[config.mk]
export PLATFORM = asap7
export DESIGN_NAME = lsu_axi_master
export DESIGN_NICKNAME = d
export VERILOG_FILES = /design/src/rtl/lsu_defs_pkg.sv /design/src/rtl/lsu_load_ext.sv /design/src/rtl/lsu_axi_master.sv
export SDC_FILE = /design/constraint.sdc
export NUM_CORES = 1
export LEC_CHECK = 0
export BUFFER_PORTS_ARGS = -buffer_cell BUFx2_ASAP7_75t_R
export CORE_MARGIN = 1
export CORE_UTILIZATION = 30
export CORNER = WC
export DETAILED_ROUTE_END_ITERATION = 16
export PLACE_DENSITY_LB_ADDON = 0.2
export RECOVER_POWER = 25
export SYNTH_ARGS = -nofsm -noshare
export SYNTH_HDL_FRONTEND = slang
export SYNTH_SLANG_ARGS = --single-unit
[constraint.sdc]
# times in ps, capacitances in fF
create_clock -name clk -period 540 [get_ports clk]
set_clock_uncertainty 10 [all_clocks]
set_input_delay 108 -clock clk [delete_from_list [all_inputs] [get_ports clk]]
set_output_delay 108 -clock clk [all_outputs]
set_load 5 [all_outputs]
[src/rtl/lsu_defs_pkg.sv]
// Shared LSU encodings: access sizes, master FSM states
// and the alignment rule used at request acceptance.
package lsu_defs_pkg;

  typedef enum logic [1:0] {
    SZ_BYTE = 2'd0,
    SZ_HALF = 2'd1,
    SZ_WORD = 2'd2,
    SZ_RSVD = 2'd3
  } size_e;

  typedef enum logic [2:0] {
    IDLE = 3'd0,
    AR   = 3'd1,
    R    = 3'd2,
    AWW  = 3'd3,
    B    = 3'd4,
    RESP = 3'd5
  } state_e;

  function automatic logic misaligned(
    input logic [1:0] size,
    input logic [1:0] lo
  );
    logic bad;
    bad = 1'b0;
    unique case (1'b1)
      size == SZ_HALF: bad = lo[0];
      size == SZ_WORD: bad = |lo;
      size == SZ_RSVD: bad = 1'b1;
      default:         bad = 1'b0;
    endcase
    return bad;
  endfunction

endpackage

[src/rtl/lsu_load_ext.sv]
// Combinational load-data extension: byte/half sign or zero
// extension, word passthrough.
module lsu_load_ext
  import lsu_defs_pkg::*;
(
  input  logic [31:0] raw,
  input  logic [1:0]  size,
  input  logic        uns,
  output logic [31:0] data
);

  always_comb begin
    data = raw;
    unique case (1'b1)
      size == SZ_BYTE:
        data = {{24{~uns & raw[7]}}, raw[7:0]};
      size == SZ_HALF:
        data = {{16{~uns & raw[15]}}, raw[15:0]};
      default:
        data = raw;
    endcase
  end

endmodule

[src/rtl/lsu_axi_master.sv]
// Single-outstanding LSU bus master: one load or store per
// request, with alignment check and per-handshake timeout.
module lsu_axi_master
  import lsu_defs_pkg::*;
#(
  parameter int TIMEOUT = 255
) (
  input  logic        clk,
  input  logic        rst_n,
  input  logic        req_valid,
  output logic        req_ready,
  input  logic        req_we,
  input  logic        req_unsigned,
  input  logic [31:0] req_addr,
  input  logic [1:0]  req_size,
  input  logic [31:0] req_wdata,
  output logic        rsp_valid,
  output logic [31:0] rsp_rdata,
  output logic        rsp_err,
  output logic [31:0] araddr,
  output logic [1:0]  arsize,
  output logic        arvalid,
  input  logic        arready,
  input  logic [31:0] rdata,
  input  logic        rvalid,
  output logic        rready,
  output logic [31:0] awaddr,
  output logic [1:0]  awsize,
  output logic        awvalid,
  input  logic        awready,
  output logic [31:0] wdata,
  output logic        wvalid,
  input  logic        wready,
  input  logic        bvalid,
  output logic        bready
);

  localparam int CW = $clog2(TIMEOUT + 1) + 1;

  state_e      state_q, state_d;
  logic [CW-1:0] cnt_q, cnt_d;
  logic [31:0] addr_q, addr_d;
  logic [1:0]  size_q, size_d;
  logic [31:0] wdata_q, wdata_d;
  logic        we_q, we_d;
  logic        uns_q, uns_d;
  logic        arvalid_q, arvalid_d;
  logic        rready_q, rready_d;
  logic        awvalid_q, awvalid_d;
  logic        wvalid_q, wvalid_d;
  logic        bready_q, bready_d;
  logic        rsp_valid_q, rsp_valid_d;
  logic        rsp_err_q, rsp_err_d;
  logic [31:0] rsp_rdata_q, rsp_rdata_d;
  logic [31:0] ext_data;
  logic        tmo;
  logic        busy;

  lsu_load_ext u_ext (
    .raw  (rdata),
    .size (size_q),
    .uns  (uns_q),
    .data (ext_data)
  );

  assign tmo  = (cnt_q == CW'(TIMEOUT));
  assign busy = (state_q == AR) || (state_q == R) ||
                (state_q == AWW) || (state_q == B);

  always_comb begin
    state_d     = state_q;
    addr_d      = addr_q;
    size_d      = size_q;
    wdata_d     = wdata_q;
    we_d        = we_q;
    uns_d       = uns_q;
    rsp_err_d   = 1'b0;
    rsp_rdata_d = '0;
    unique case (state_q)
      IDLE: begin
        if (req_valid) begin
          addr_d  = req_addr;
          size_d  = req_size;
          wdata_d = req_wdata;
          we_d    = req_we;
          uns_d   = req_unsigned;
          if (misaligned(req_size, req_addr[1:0])) begin
            state_d   = RESP;
            rsp_err_d = 1'b1;
          end else begin
            state_d = req_we ? AWW : AR;
          end
        end
      end
      AR: begin
        if (tmo) begin
          state_d   = RESP;
          rsp_err_d = 1'b1;
        end else if (arready) begin
          state_d = R;
        end
      end
      R: begin
        if (tmo) begin
          state_d   = RESP;
          rsp_err_d = 1'b1;
        end else if (rready_q && rvalid) begin
          state_d     = RESP;
          rsp_rdata_d = we_q ? '0 : ext_data;
        end
      end
      AWW: begin
        if (tmo) begin
          state_d   = RESP;
          rsp_err_d = 1'b1;
        end else if ((!awvalid_q || awready) &&
                     (!wvalid_q || wready)) begin
          state_d = B;
        end
      end
      B: begin
        if (tmo) begin
          state_d   = RESP;
          rsp_err_d = 1'b1;
        end else if (bready_q && bvalid) begin
          state_d = RESP;
        end
      end
      RESP:    state_d = IDLE;
      default: state_d = IDLE;
    endcase

    // valids rise on entry; readies one cycle into the state
    arvalid_d   = (state_d == AR);
    rready_d    = (state_q == R) && (state_d == R);
    awvalid_d   = (state_d == AWW) &&
                  ((state_q == IDLE) || (awvalid_q && !awready));
    wvalid_d    = (state_d == AWW) &&
                  ((state_q == IDLE) || (wvalid_q && !wready));
    bready_d    = (state_q == B) && (state_d == B);
    rsp_valid_d = (state_d == RESP);
    cnt_d       = (busy && state_d == state_q) ? cnt_q + 1'b1 : '0;
  end

  always_ff @(posedge clk or negedge rst_n) begin
    if (!rst_n) begin
      state_q     <= IDLE;
      cnt_q       <= '0;
      addr_q      <= '0;
      size_q      <= '0;
      wdata_q     <= '0;
      we_q        <= 1'b0;
      uns_q       <= 1'b0;
      arvalid_q   <= 1'b0;
      rready_q    <= 1'b0;
      awvalid_q   <= 1'b0;
      wvalid_q    <= 1'b0;
      bready_q    <= 1'b0;
      rsp_valid_q <= 1'b0;
      rsp_err_q   <= 1'b0;
      rsp_rdata_q <= '0;
    end else begin
      state_q     <= state_d;
      cnt_q       <= cnt_d;
      addr_q      <= addr_d;
      size_q      <= size_d;
      wdata_q     <= wdata_d;
      we_q        <= we_d;
      uns_q       <= uns_d;
      arvalid_q   <= arvalid_d;
      rready_q    <= rready_d;
      awvalid_q   <= awvalid_d;
      wvalid_q    <= wvalid_d;
      bready_q    <= bready_d;
      rsp_valid_q <= rsp_valid_d;
      rsp_err_q   <= rsp_err_d;
      rsp_rdata_q <= rsp_rdata_d;
    end
  end

  assign req_ready = (state_q == IDLE);
  assign rsp_valid = rsp_valid_q;
  assign rsp_err   = rsp_err_q;
  assign rsp_rdata = rsp_rdata_q;
  assign araddr    = addr_q;
  assign arsize    = size_q;
  assign arvalid   = arvalid_q;
  assign rready    = rready_q;
  assign awaddr    = addr_q;
  assign awsize    = size_q;
  assign awvalid   = awvalid_q;
  assign wdata     = wdata_q;
  assign wvalid    = wvalid_q;
  assign bready    = bready_q;

endmodule

After elaboration in Yosys (flattened, before gate mapping)
Index checks and enable logic that the tools add are counted.
{"block": "word_totals", "word_cells": 85, "input_bits": 108, "out_inout_bits": 140, "ff_bits": 119}
{"block": "classes", "n_mux": 25, "n_eq_ne": 15, "n_bitwise": 3, "reduce_logical": 26, "addsub": 1}
{"cell": "$mux 32", "count": 4}
{"cell": "$pmux 32 s2", "count": 1}
{"cell": "$mux 3", "count": 10}
{"cell": "$pmux 3 s5", "count": 1}
{"cell": "$eq 3x2->1 const B", "count": 4}
{"cell": "$logic_and 1x1->1", "count": 10}
{"cell": "$add 9x1->9 const B", "count": 1}
{"cell": "$eq 3x3->1 const B", "count": 3}
{"cell": "$eq 9x8->1 const B", "count": 1}
{"cell": "$mux 9", "count": 1}
{"cell": "$logic_or 1x1->1", "count": 7}
{"cell": "$eq 3x1->1 const B", "count": 2}
{"cell": "$mux 1", "count": 5}
{"cell": "$eq 2x1->1 const B", "count": 2}
{"cell": "$eq 2x2->1 const B", "count": 2}
{"cell": "$logic_not 1->1", "count": 4}
{"cell": "$reduce_or 4->1", "count": 1}
{"cell": "$eq 3x3->1", "count": 1}
{"cell": "$logic_not 3->1", "count": 1}
{"cell": "$pmux 1 s3", "count": 1}
{"cell": "$and 1x1->1", "count": 2}
{"cell": "$logic_not 2->1", "count": 1}
{"cell": "$mux 2", "count": 1}
{"cell": "$pmux 1 s2", "count": 1}
{"cell": "other kinds (3)", "count": 3}

Depth between registers and ports, before layout
Gate-level depths: netlist of run 1.
{"block": "logic_depth", "depth_word": 10, "ltp_mapped": 9, "depth_no_buf": 7}

Modules after synthesis
Synthesis of run 1 repeated with hierarchy kept, for this count alone.
{"block": "unflattened", "hier_cells": 603, "hier_area_um2": 84.374}
{"module": "lsu_axi_master", "n_inst": 1, "cells_each": 559, "area_each_um2": 79.840, "seq_area_each_um2": 45.111}
{"module": "lsu_load_ext", "n_inst": 1, "cells_each": 44, "area_each_um2": 4.534, "seq_area_each_um2": 0.000}

Worst setup path before layout of run 1
Ideal clock, no wire load.
{"block": "synth_path", "path_type": "flip-flop to flip-flop", "from": "register state_q[1]", "to": "register cnt_q[0]", "stages_incl_launch_ff": 8, "t_required_ps": 492.9, "arrival_time_ps": 468.2, "synth_period_minus_slack_ps": 515.4, "setup_slack_ps": 24.6, "setup_ps": 37.1, "cell_sequence": "DFFASRHQNx1 > INVx1 > AND3x1 > AO21x1 > AND4x2 > AO21x1 > BUFx2 > AND5x1"}
{"block": "synth_between", "elab_chain_cells": 6, "elab_cells_between_ends": 21}
{"item": "from (decl)", "line": "lsu_axi_master.sv:40", "rtl": "state_e state_q, state_d;"}
{"item": "from (signal assigned)", "line": "lsu_axi_master.sv:163", "rtl": "state_q <= state_d;"}
{"item": "$mux 3 (tied with other cells)", "line": "lsu_axi_master.sv:125", "rtl": "end else if (bready_q && bvalid) begin"}
{"item": "$mux 3 (tied with other cells)", "line": "lsu_axi_master.sv:122", "rtl": "if (tmo) begin"}
{"item": "$pmux 3 s5 or $logic_or 1x1->1 (tied branches)", "line": "lsu_axi_master.sv:79, lsu_axi_master.sv:67"}
{"item": "$eq 3x3->1 or $logic_or 1x1->1 (tied branches)", "line": "lsu_axi_master.sv:142, lsu_axi_master.sv:68"}
{"item": "$logic_and 1x1->1 (*)", "line": "lsu_axi_master.sv:142", "rtl": "cnt_d = (busy && state_d == state_q) ? cnt_q + 1'b1 : '0;"}
{"item": "$mux 9 (*)", "line": "lsu_axi_master.sv:142"}
{"item": "via cnt_d[0]", "line": "lsu_axi_master.sv:41", "rtl": "logic [CW-1:0] cnt_q, cnt_d;"}
{"item": "to (signal assigned)", "line": "lsu_axi_master.sv:164", "rtl": "cnt_q <= cnt_d;"}
{"item": "to (decl)", "line": "lsu_axi_master.sv:41"}
The timed path passes the listed nets; every way through them passes the cells marked *.
A chain may end at the register's enable or synchronous reset.

Worst setup path in the final report of run 1
{"block": "layout_path", "from": "register cnt_q[7]", "to": "register cnt_q[4]"}
{"block": "layout_between", "elab_chain_cells": 6, "elab_cells_between_ends": 9}
{"item": "$eq 9x8->1 (*)", "line": "lsu_axi_master.sv:66", "rtl": "assign tmo = (cnt_q == CW'(TIMEOUT));"}
{"item": "$mux 3, on equally long branches"}
{"item": "$pmux 3 s5 (*)", "line": "lsu_axi_master.sv:79", "rtl": "unique case (state_q)"}
{"item": "$eq 3x3->1 (*)", "line": "lsu_axi_master.sv:142"}
{"item": "$logic_and 1x1->1 (*)", "line": "lsu_axi_master.sv:142"}
{"item": "$mux 9 (*)", "line": "lsu_axi_master.sv:142"}
{"item": "via cnt_d[4]", "line": "lsu_axi_master.sv:41"}
Marks and branches as above.

==> reports/qor.csv, run 1 <==
metric,value,unit
pwr-share-clk,20.8,%
seq_area,45.11,sq um
pwr-share-comb,53.0,%
cp-end-kind,flip-flop,
ctsResizeCount,0,
synth.distinct_cells,32,
max_cap_violations,0,
synth_common_cells,"DFFASRHQNx1, INVx1, AO21x1",
num_io_pins,248,
grt_pass1_wl,3.211,mm
dp_hpwl,1.562,mm
grt-ovfl-total,0,
tns,0,ps
slew_headroom,-45.52,%
wl_per_cell,1.989,um
wirelength,2.126,mm
ys.flop_type,DFFASRHQNx1,
ys_ff_latch,119,
ys_async_sr_fraction,100.0,%
cts.sinks,119,
syn2layout_area_growth,35.59,%
clock_path_buffers,2,
vias_per_cell,6.086,
die_w,18.57,um
synthMostInstantiatedCell,DFFASRHQNx1,
clock_latency,124,ps
grtUsageTotal,7.393,%
hold_viol_final,0,
dr.first_iter.drc_count,150,
drc,0,
worstPathMaxFanout,9,
power.internal,0.0005954,W
grt_use_m3,12.85,%
grt_max_degree,65,
clk_pin_slew,23,ps
postCtsSetupRepairBufs,0,
yosys-top-cells-area,"DFFASRHQNx1, AO21x1, AND3x1, BUFx2, INVx1",
cts.htree.levels,4,
multi_input_area,27.12,sq um
swShare,45.15,%
die_area,344.9,sq um
use_m4,3.012,%
top_usage_layer,M2,
numCtsBuffers,17,
globalplace.congestion,0.5368,
max-vdd-ir-drop,0.003963,V
fin_nets,1042,
synth_top_cell_by_area,DFFASRHQNx1,
postCtsHoldBufs,7,
synthCells,591,
place_inst,1030,
root_buffer,BUFx4,
die_h,18.57,um
worstHoldPathType,in -> reg,
avgSynthCellArea,0.1394,sq um
cts_tree,built,
vias,6506,
core.rowCount,61,
powerDensity,9735,nW/um^2
drv_slew,65,
placed_cell_area,105.8,sq um
worst_ep_arrival_time,597,ps
fill_cells,1483,
status,"finished, violations left",
crit_type,reg -> reg,
final_area,111.7,sq um
final-setup-viol-count,0,
core-area,272.2,sq um
grt_pass1_vias,5997,
synth_top_area_share,54.75,%
worst_pin_slew,465.7,ps
critPathRequiredTime,619,ps
p_switching,0.0004910,W
fin_crit_sh,95.94,%
rsz0062_at_grt,false,
syn-cell-area,82.39,sq um
seq_power_share,26.2,%
fin_crit,518.1,ps
violations,max-slew violations,
yosys_warnings,1,
cp-start-kind,flip-flop,
num_antenna_cells,0,
dr.pass1.iters,3,
p_leak,1140,nW
clock.fmax,1.930,GHz
finalNonFillerCells,1069,
portBuffers,247,
use_m2,17.76,%
start_util,30.27,%
hold_slack,7.045,ps
ys_seq_area_share,54.75,%
drive_gt1_share,40.44,%
ant_nets,0,
cells by family (layout without fill, tap and decap cells):
kind of cell              after synthesis  in the layout  share of synthesized area, %
buffers and inverters                 183            421                         12.28
and+or+nand+nor                       162            162                         17.94
AOI/OAI and AO/OA                     123            123                         14.39
DFF                                   119            119                         54.75
xor gates and xnor gates                3              3                        0.5840
other                                   1            119                       0.05309
area by class of cell:
| cell class | count | area share (%) |
|---|---|---|
| clock buffer | 19 | 3.380 |
| clock inverter | 13 | 1.605 |
| inverter | 113 | 4.424 |
| multi-input combinational | 288 | 24.28 |
| sequential | 119 | 40.38 |
| tap | 122 | 3.185 |
| tie | 119 | 4.659 |
| timing repair buffer | 276 | 18.09 |
metal layers:
metal	part of all wire (%)	routed length, um	vias to the layer above
M7	0	0	-
M6	0	0	0
M5	6.5	139	0
M4	11	231	158
M3	42	897	441
M2	40	858	3471
M1	-	-	2436
layout by cell type (no fill, tap or decap), types with 4 or more instances in the layout:
master / count
BUFx10: 18
BUFx2: 270
AND3x1: 74
INVx6: 5
OAI21x1: 6
NAND2x1: 9
AND3x2: 7
INVx1: 113
AO21x1: 95
OR3x1: 5
AND4x1: 7
OA211x2: 4
BUFx3: 6
OA21x2: 9
AND2x2: 43
TIEHIx1: 119
DFFASRHQNx1: 119
final timing paths:
| path | from | to | slack [ps] | cells after the start |
|---|---|---|---|---|
| min in group asynchronous | rst_n | wdata[29] | 74 | 1 |
| setup reg to reg | cnt_q[7] | cnt_q[4] | 22 | 6 |
| hold / removal | req_unsigned | uns_q | 7 | 2 |
| max in group asynchronous | rst_n | rsp_rdata[27] | 187 | 2 |
| hold reg to reg | we_q | we_q | 74 | 1 |
| setup / recovery | cnt_q[7] | cnt_q[4] | 22 | 6 |
power by group through the flow:
stage	registers (W)	clock network (W)	logic, W
after floorplan	0.000285	0	0.000466
after global placement	0.000288	0	0.000581
after detailed placement	0.000288	0	0.000581
after CTS	0.000285	0.000231	0.000583
after global routing	0.000288	0.000238	0.000605
final	0.000284	0.000226	0.000577
critical path: stages, from the launching register on:
cell	delay [ps]
DFFASRHQNx1	106
OR4x1	80
OR5x1	87
AOI21x1	25
OR5x1	70
AND4x2	64
AND3x2	41
registers in the layout (all words and copies together), names as in the netlist:
register,flops
rsp_err,1
cnt_q,9
rsp_rdata,32
araddr,32
state_q,3
arvalid,1
rsp_valid,1
wdata,32
awvalid,1
we_q,1
arsize,2
bready,1
rready,1
wvalid,1
uns_q,1
metrics by stage:
stage                     setup slack (ps)  util, %  total power (W)
after floorplan                      24.63        -        0.0007518
after global placement               31.12    38.87        0.0008691
after detailed placement             23.21    38.87        0.0008692
after CTS                            23.60    41.11         0.001099
after global routing                 8.284    41.05         0.001131
final                                21.93    41.05         0.001088
(Power assumes the default switching activity.)
==> run 2, diff against run 1 <==
- clock period: 540 -> 580 ps (I/O delays scaled with it)
==> run 2 against run 1 <==
The run still ends with max-slew violations unresolved. Cell area shrank 1.5%. Final cell count down 1.5%. Sequential power is 7% lower. Worst setup slack improved by 20 ps. First-iteration DRC count fell by 4.7%. Routed wire length unchanged. Critical path type unchanged. Largest power group unchanged. Highest routed layer unchanged.
==> reports/qor.csv, run 2 (synthesized netlist as in run 1, its figures left out) <==
metric,value,unit
final_cell_mix,"BUFx2, DFFASRHQNx1, TIEHIx1",
drive_gt1_share,39.42,%
cp-end-kind,flip-flop,
grtUsageTotal,7.358,%
worst_pin_slew,495.9,ps
grt_pass1_wl,3.218,mm
dr.first_iter.drc_count,143,
postCtsHoldBufs,0,
hold_viol_final,0,
final-setup-viol-count,0,
p_leak,1114,nW
fin_crit,537.9,ps
cp-start-kind,flip-flop,
wl_per_cell,2.019,um
violations,max-slew violations,
vias_per_cell,6.079,
numCtsBuffers,17,
seq_area,45.11,sq um
num_io_pins,248,
die_area,344.9,sq um
crit_path_max_incr_delay,116,ps
powerDensity,9044,nW/um^2
dr.pass1.iters,3,
fin_nets,1026,
clock.fmax,1.859,GHz
tns,0,ps
core.rowCount,61,
crit_top_cell,OR5x1,
placed_cell_area,105.2,sq um
worstPathCellList,"OR4x2, OR5x1, AOI21x1, OR5x1, AND4x2, AND3x2",
globalplace.congestion,0.5392,
cts.sinks,119,
root_buffer,BUFx4,
slowest_stage,DFFASRHQNx1,
fill_cells,1510,
final_common_cell,BUFx2,
hold_slack,11.66,ps
syn2layout_area_growth,33.52,%
start_util,30.27,%
vias,6401,
cts_tree,built,
drc,0,
grt-ovfl-total,0,
grt_max_degree,69,
die_w,18.57,um
clock_path_buffers,2,
portBuffers,247,
power,0.0009949,W
worstPathMaxFanout,9,
grt_pass1_vias,6035,
final_area,110.0,sq um
postCtsSetupRepairBufs,0,
dp_hpwl,1.562,mm
crit_type,reg -> reg,
worst_ep_arrival_time,614,ps
clock_latency,122,ps
critPathRequiredTime,656,ps
clk_pin_slew,24,ps
ctsResizeCount,0,
cts.htree.levels,4,
core-area,272.2,sq um
fin_crit_sh,92.74,%
worstHoldPathType,in -> reg,
die_h,18.57,um
ant_nets,0,
max_cap_violations,0,
status,"finished, violations left",
multi_input_area,27.12,sq um
max-vdd-ir-drop,0.003394,V
wirelength,2.126,mm
drv_slew,69,
num_antenna_cells,0,
rsz0062_at_grt,false,
slew_headroom,-54.97,%
[run 2: cell type report]
class,instances,area share (%)
Clock buffer,19,3.287
Clock inverter,13,1.272
Inverter,113,4.493
Multi-Input combinational cell,288,24.65
Sequential cell,119,41.01
Tap cell,122,3.234
Tie cell,119,4.732
Timing Repair Buffer,260,17.32
[run 2: per-layer routing]
metal	track usage (%)	up-vias	wire, um
M2	17.54	3443	870
M6	0	0	0
M7	0	-	0
M5	3.028	0	132
M3	13.31	406	927
M1	-	2404	-
M4	2.637	148	196
[run 2: worst paths after layout]
path	start	endpoint	slack, ps	cells after the start
hold reg to reg	we_q	we_q	73	1
max in group asynchronous	rst_n	wdata[14]	214	2
setup / recovery	cnt_q[1]	cnt_q[4]	42	6
hold / removal	rdata[0]	rsp_rdata[0]	12	2
setup reg to reg	cnt_q[1]	cnt_q[4]	42	6
min in group asynchronous	rst_n	wdata[17]	81	1
[run 2: report_power, final]
part / total (W) / switching [W] / internal, W / leakage [nW]
clock: 0.000198 / 0.0000875 / 0.000110 / 93.4
sequential: 0.000265 / 0.0000216 / 0.000243 / 251
combinational: 0.000532 / 0.000341 / 0.000191 / 770
total: 0.000995 / 0.000450 / 0.000544 / 1110
[run 2: metrics by stage]
stage	utilization [%]	worst slack (ps)	std cells
final	40.42	42.12	1053
after global routing	40.42	31.66	1053
after CTS	40.48	44.46	1053
after detailed placement	38.64	50.72	1021
after global placement	38.64	57.07	1021
after floorplan	-	64.63	709
[run 2: critical path, delay by kind of cell, from the launching register on]
| kind | cells | cell delay (ps) |
|---|---|---|
| simple gates | 5 | 350 |
| flops | 1 | 116 |
| compound gates | 1 | 26 |
==> run 3, diff against run 2 <==
- SETUP_SLACK_MARGIN: default -> 50.0
- SLEW_MARGIN: default -> 20
==> run 3 against run 2 <==
The flow still finishes with violations (max-slew violations). Register-to-register slack better by 18 ps. Count of clock-buffer cells in the layout unchanged. Worst hold slack worse by 0.093 ps. Clock power about the same. Critical path type unchanged. Critical endpoint is now cnt_q[0]. Largest power group unchanged.
==> reports/qor.csv, run 3 (synthesized netlist as in run 1, its figures left out) <==
metric,value,unit
worst_pin_slew,498.4,ps
die_h,18.57,um
slew_headroom,-55.74,%
fin_nets,1036,
hold_slack,11.57,ps
reg2reg_depth,6,
core-area,272.2,sq um
core.rowCount,61,
drive_gt1_share,40.17,%
cp-start-kind,flip-flop,
num_antenna_cells,0,
numCtsBuffers,17,
crit_type,reg -> reg,
worstPathCellList,"OR4x1, OR5x1, AOI21x1, OR5x1, BUFx3, AND5x1",
tns,0,ps
violations,max-slew violations,
vias,6488,
powerDensity,9002,nW/um^2
die_w,18.57,um
final_cell_mix,"BUFx2, DFFASRHQNx1, TIEHIx1",
grtUsageTotal,7.372,%
worstHoldPathType,in -> reg,
rrSetupSlack,60,ps
cts.sinks,119,
slowest_stage,DFFASRHQNx1,
die_area,344.9,sq um
globalplace.congestion,0.5392,
num_io_pins,248,
dr.first_iter.drc_count,130,
status,"finished, violations left",
cts.htree.levels,4,
root_buffer,BUFx4,
clock.fmax,1.924,GHz
max_cap_violations,0,
grt_pass1_wl,3.223,mm
grt-ovfl-total,0,
cp-end-kind,flip-flop,
clock_latency,122,ps
grt_max_degree,69,
cts_tree,built,
wirelength,2.138,mm
start_util,30.27,%
dp_hpwl,1.562,mm
drc,0,
whs_path_depth,2,
dr.pass1.iters,3,
worst_ep_arrival_time,595,ps
final-setup-viol-count,0,
crit_path_max_incr_delay,105,ps
fin_crit_sh,89.63,%
power,0.0009971,W
critPathRequiredTime,656,ps
vias_per_cell,6.103,
clk_pin_slew,24,ps
syn2layout_area_growth,34.44,%
drv_slew,69,
wl_per_cell,2.011,um
ant_nets,0,
postCtsHoldBufs,0,
p_leak,1130,nW
worstPathMaxFanout,8,
clock_path_buffers,2,
hold_viol_final,0,
grt_pass1_vias,6046,
fin_crit,519.9,ps
rsz0062_at_grt,false,
portBuffers,247,
final_common_cell,BUFx2,
max-vdd-ir-drop,0.003394,V
crit_top_cell,OR5x1,
run 3: cell count changes in the layout (fill, tap and decap cells not counted), sizes merged:
| cell | previous run | this run |
|---|---|---|
| BUF | 279 | 289 |
run 3: worst paths after layout:
check | start | end
min reg2reg | we_q | we_q
min | rdata[0] | rsp_rdata[0]
max in group asynchronous | rst_n | wdata[14]
max | cnt_q[2] | cnt_q[0]
min in group asynchronous | rst_n | wdata[17]
max reg2reg | cnt_q[2] | cnt_q[0]
run 3: per-stage QoR:
step                      cells  instance area [sq um]  util [%]  setup slack (ps)
after floorplan             709                  87.55         -             64.63
after global routing       1063                  110.8     40.70             48.41
after global placement     1021                  105.2     38.64             57.07
final                      1063                  110.8     40.70             60.14
after detailed placement   1021                  105.2     38.64             50.72
after CTS                  1055                  110.3     40.53             55.56
run 3: cell type report:
cell class / count / area (sq um)
tie cells: 119 / 5.205
clock inverters: 13 / 1.400
clock buffers: 19 / 3.616
fillers: 1512 / 161.4
well taps: 122 / 3.558
repair buffers: 270 / 19.80
flip-flops and latches: 119 / 45.11
inverters: 113 / 4.943
multi-input cells: 288 / 27.13
run 3: where the power goes:
part           internal, W  leakage, nW  total (W)  switching, W
Combinational     0.000192          786   0.000534      0.000341
Clock             0.000110         93.4   0.000198     0.0000877
Sequential        0.000243          251   0.000265     0.0000215
run 3: worst max-delay path: cells and delay by family (launching register included):
| family | cells | cell delay (ps) |
|---|---|---|
| AO/OA/AOI/OAI | 1 | 25 |
| buffers and inverters | 1 | 44 |
| flip-flops | 1 | 105 |
| AND/OR/NAND/NOR | 4 | 299 |
run 3: routing by layer:
| metal | vias to the layer above | track usage [%] | wire length, um |
|---|---|---|---|
| M1 | 2424 | - | - |
| M2 | 3488 | 17.54 | 868 |
| M3 | 428 | 13.37 | 938 |
| M4 | 148 | 2.637 | 199 |
| M5 | 0 | 3.028 | 132 |
| M6 | 0 | 0 | 0 |
| M7 | - | 0 | 0 |
run 3: repair_timing:
item / 4_1_cts / 5_1_grt
endpoints found under the hold margin: 0 / 0
pin swaps: 1 / 2
endpoints found under the setup margin: 1 / 3
setup buffers: 2 / 8
resized for setup: 0 / 2
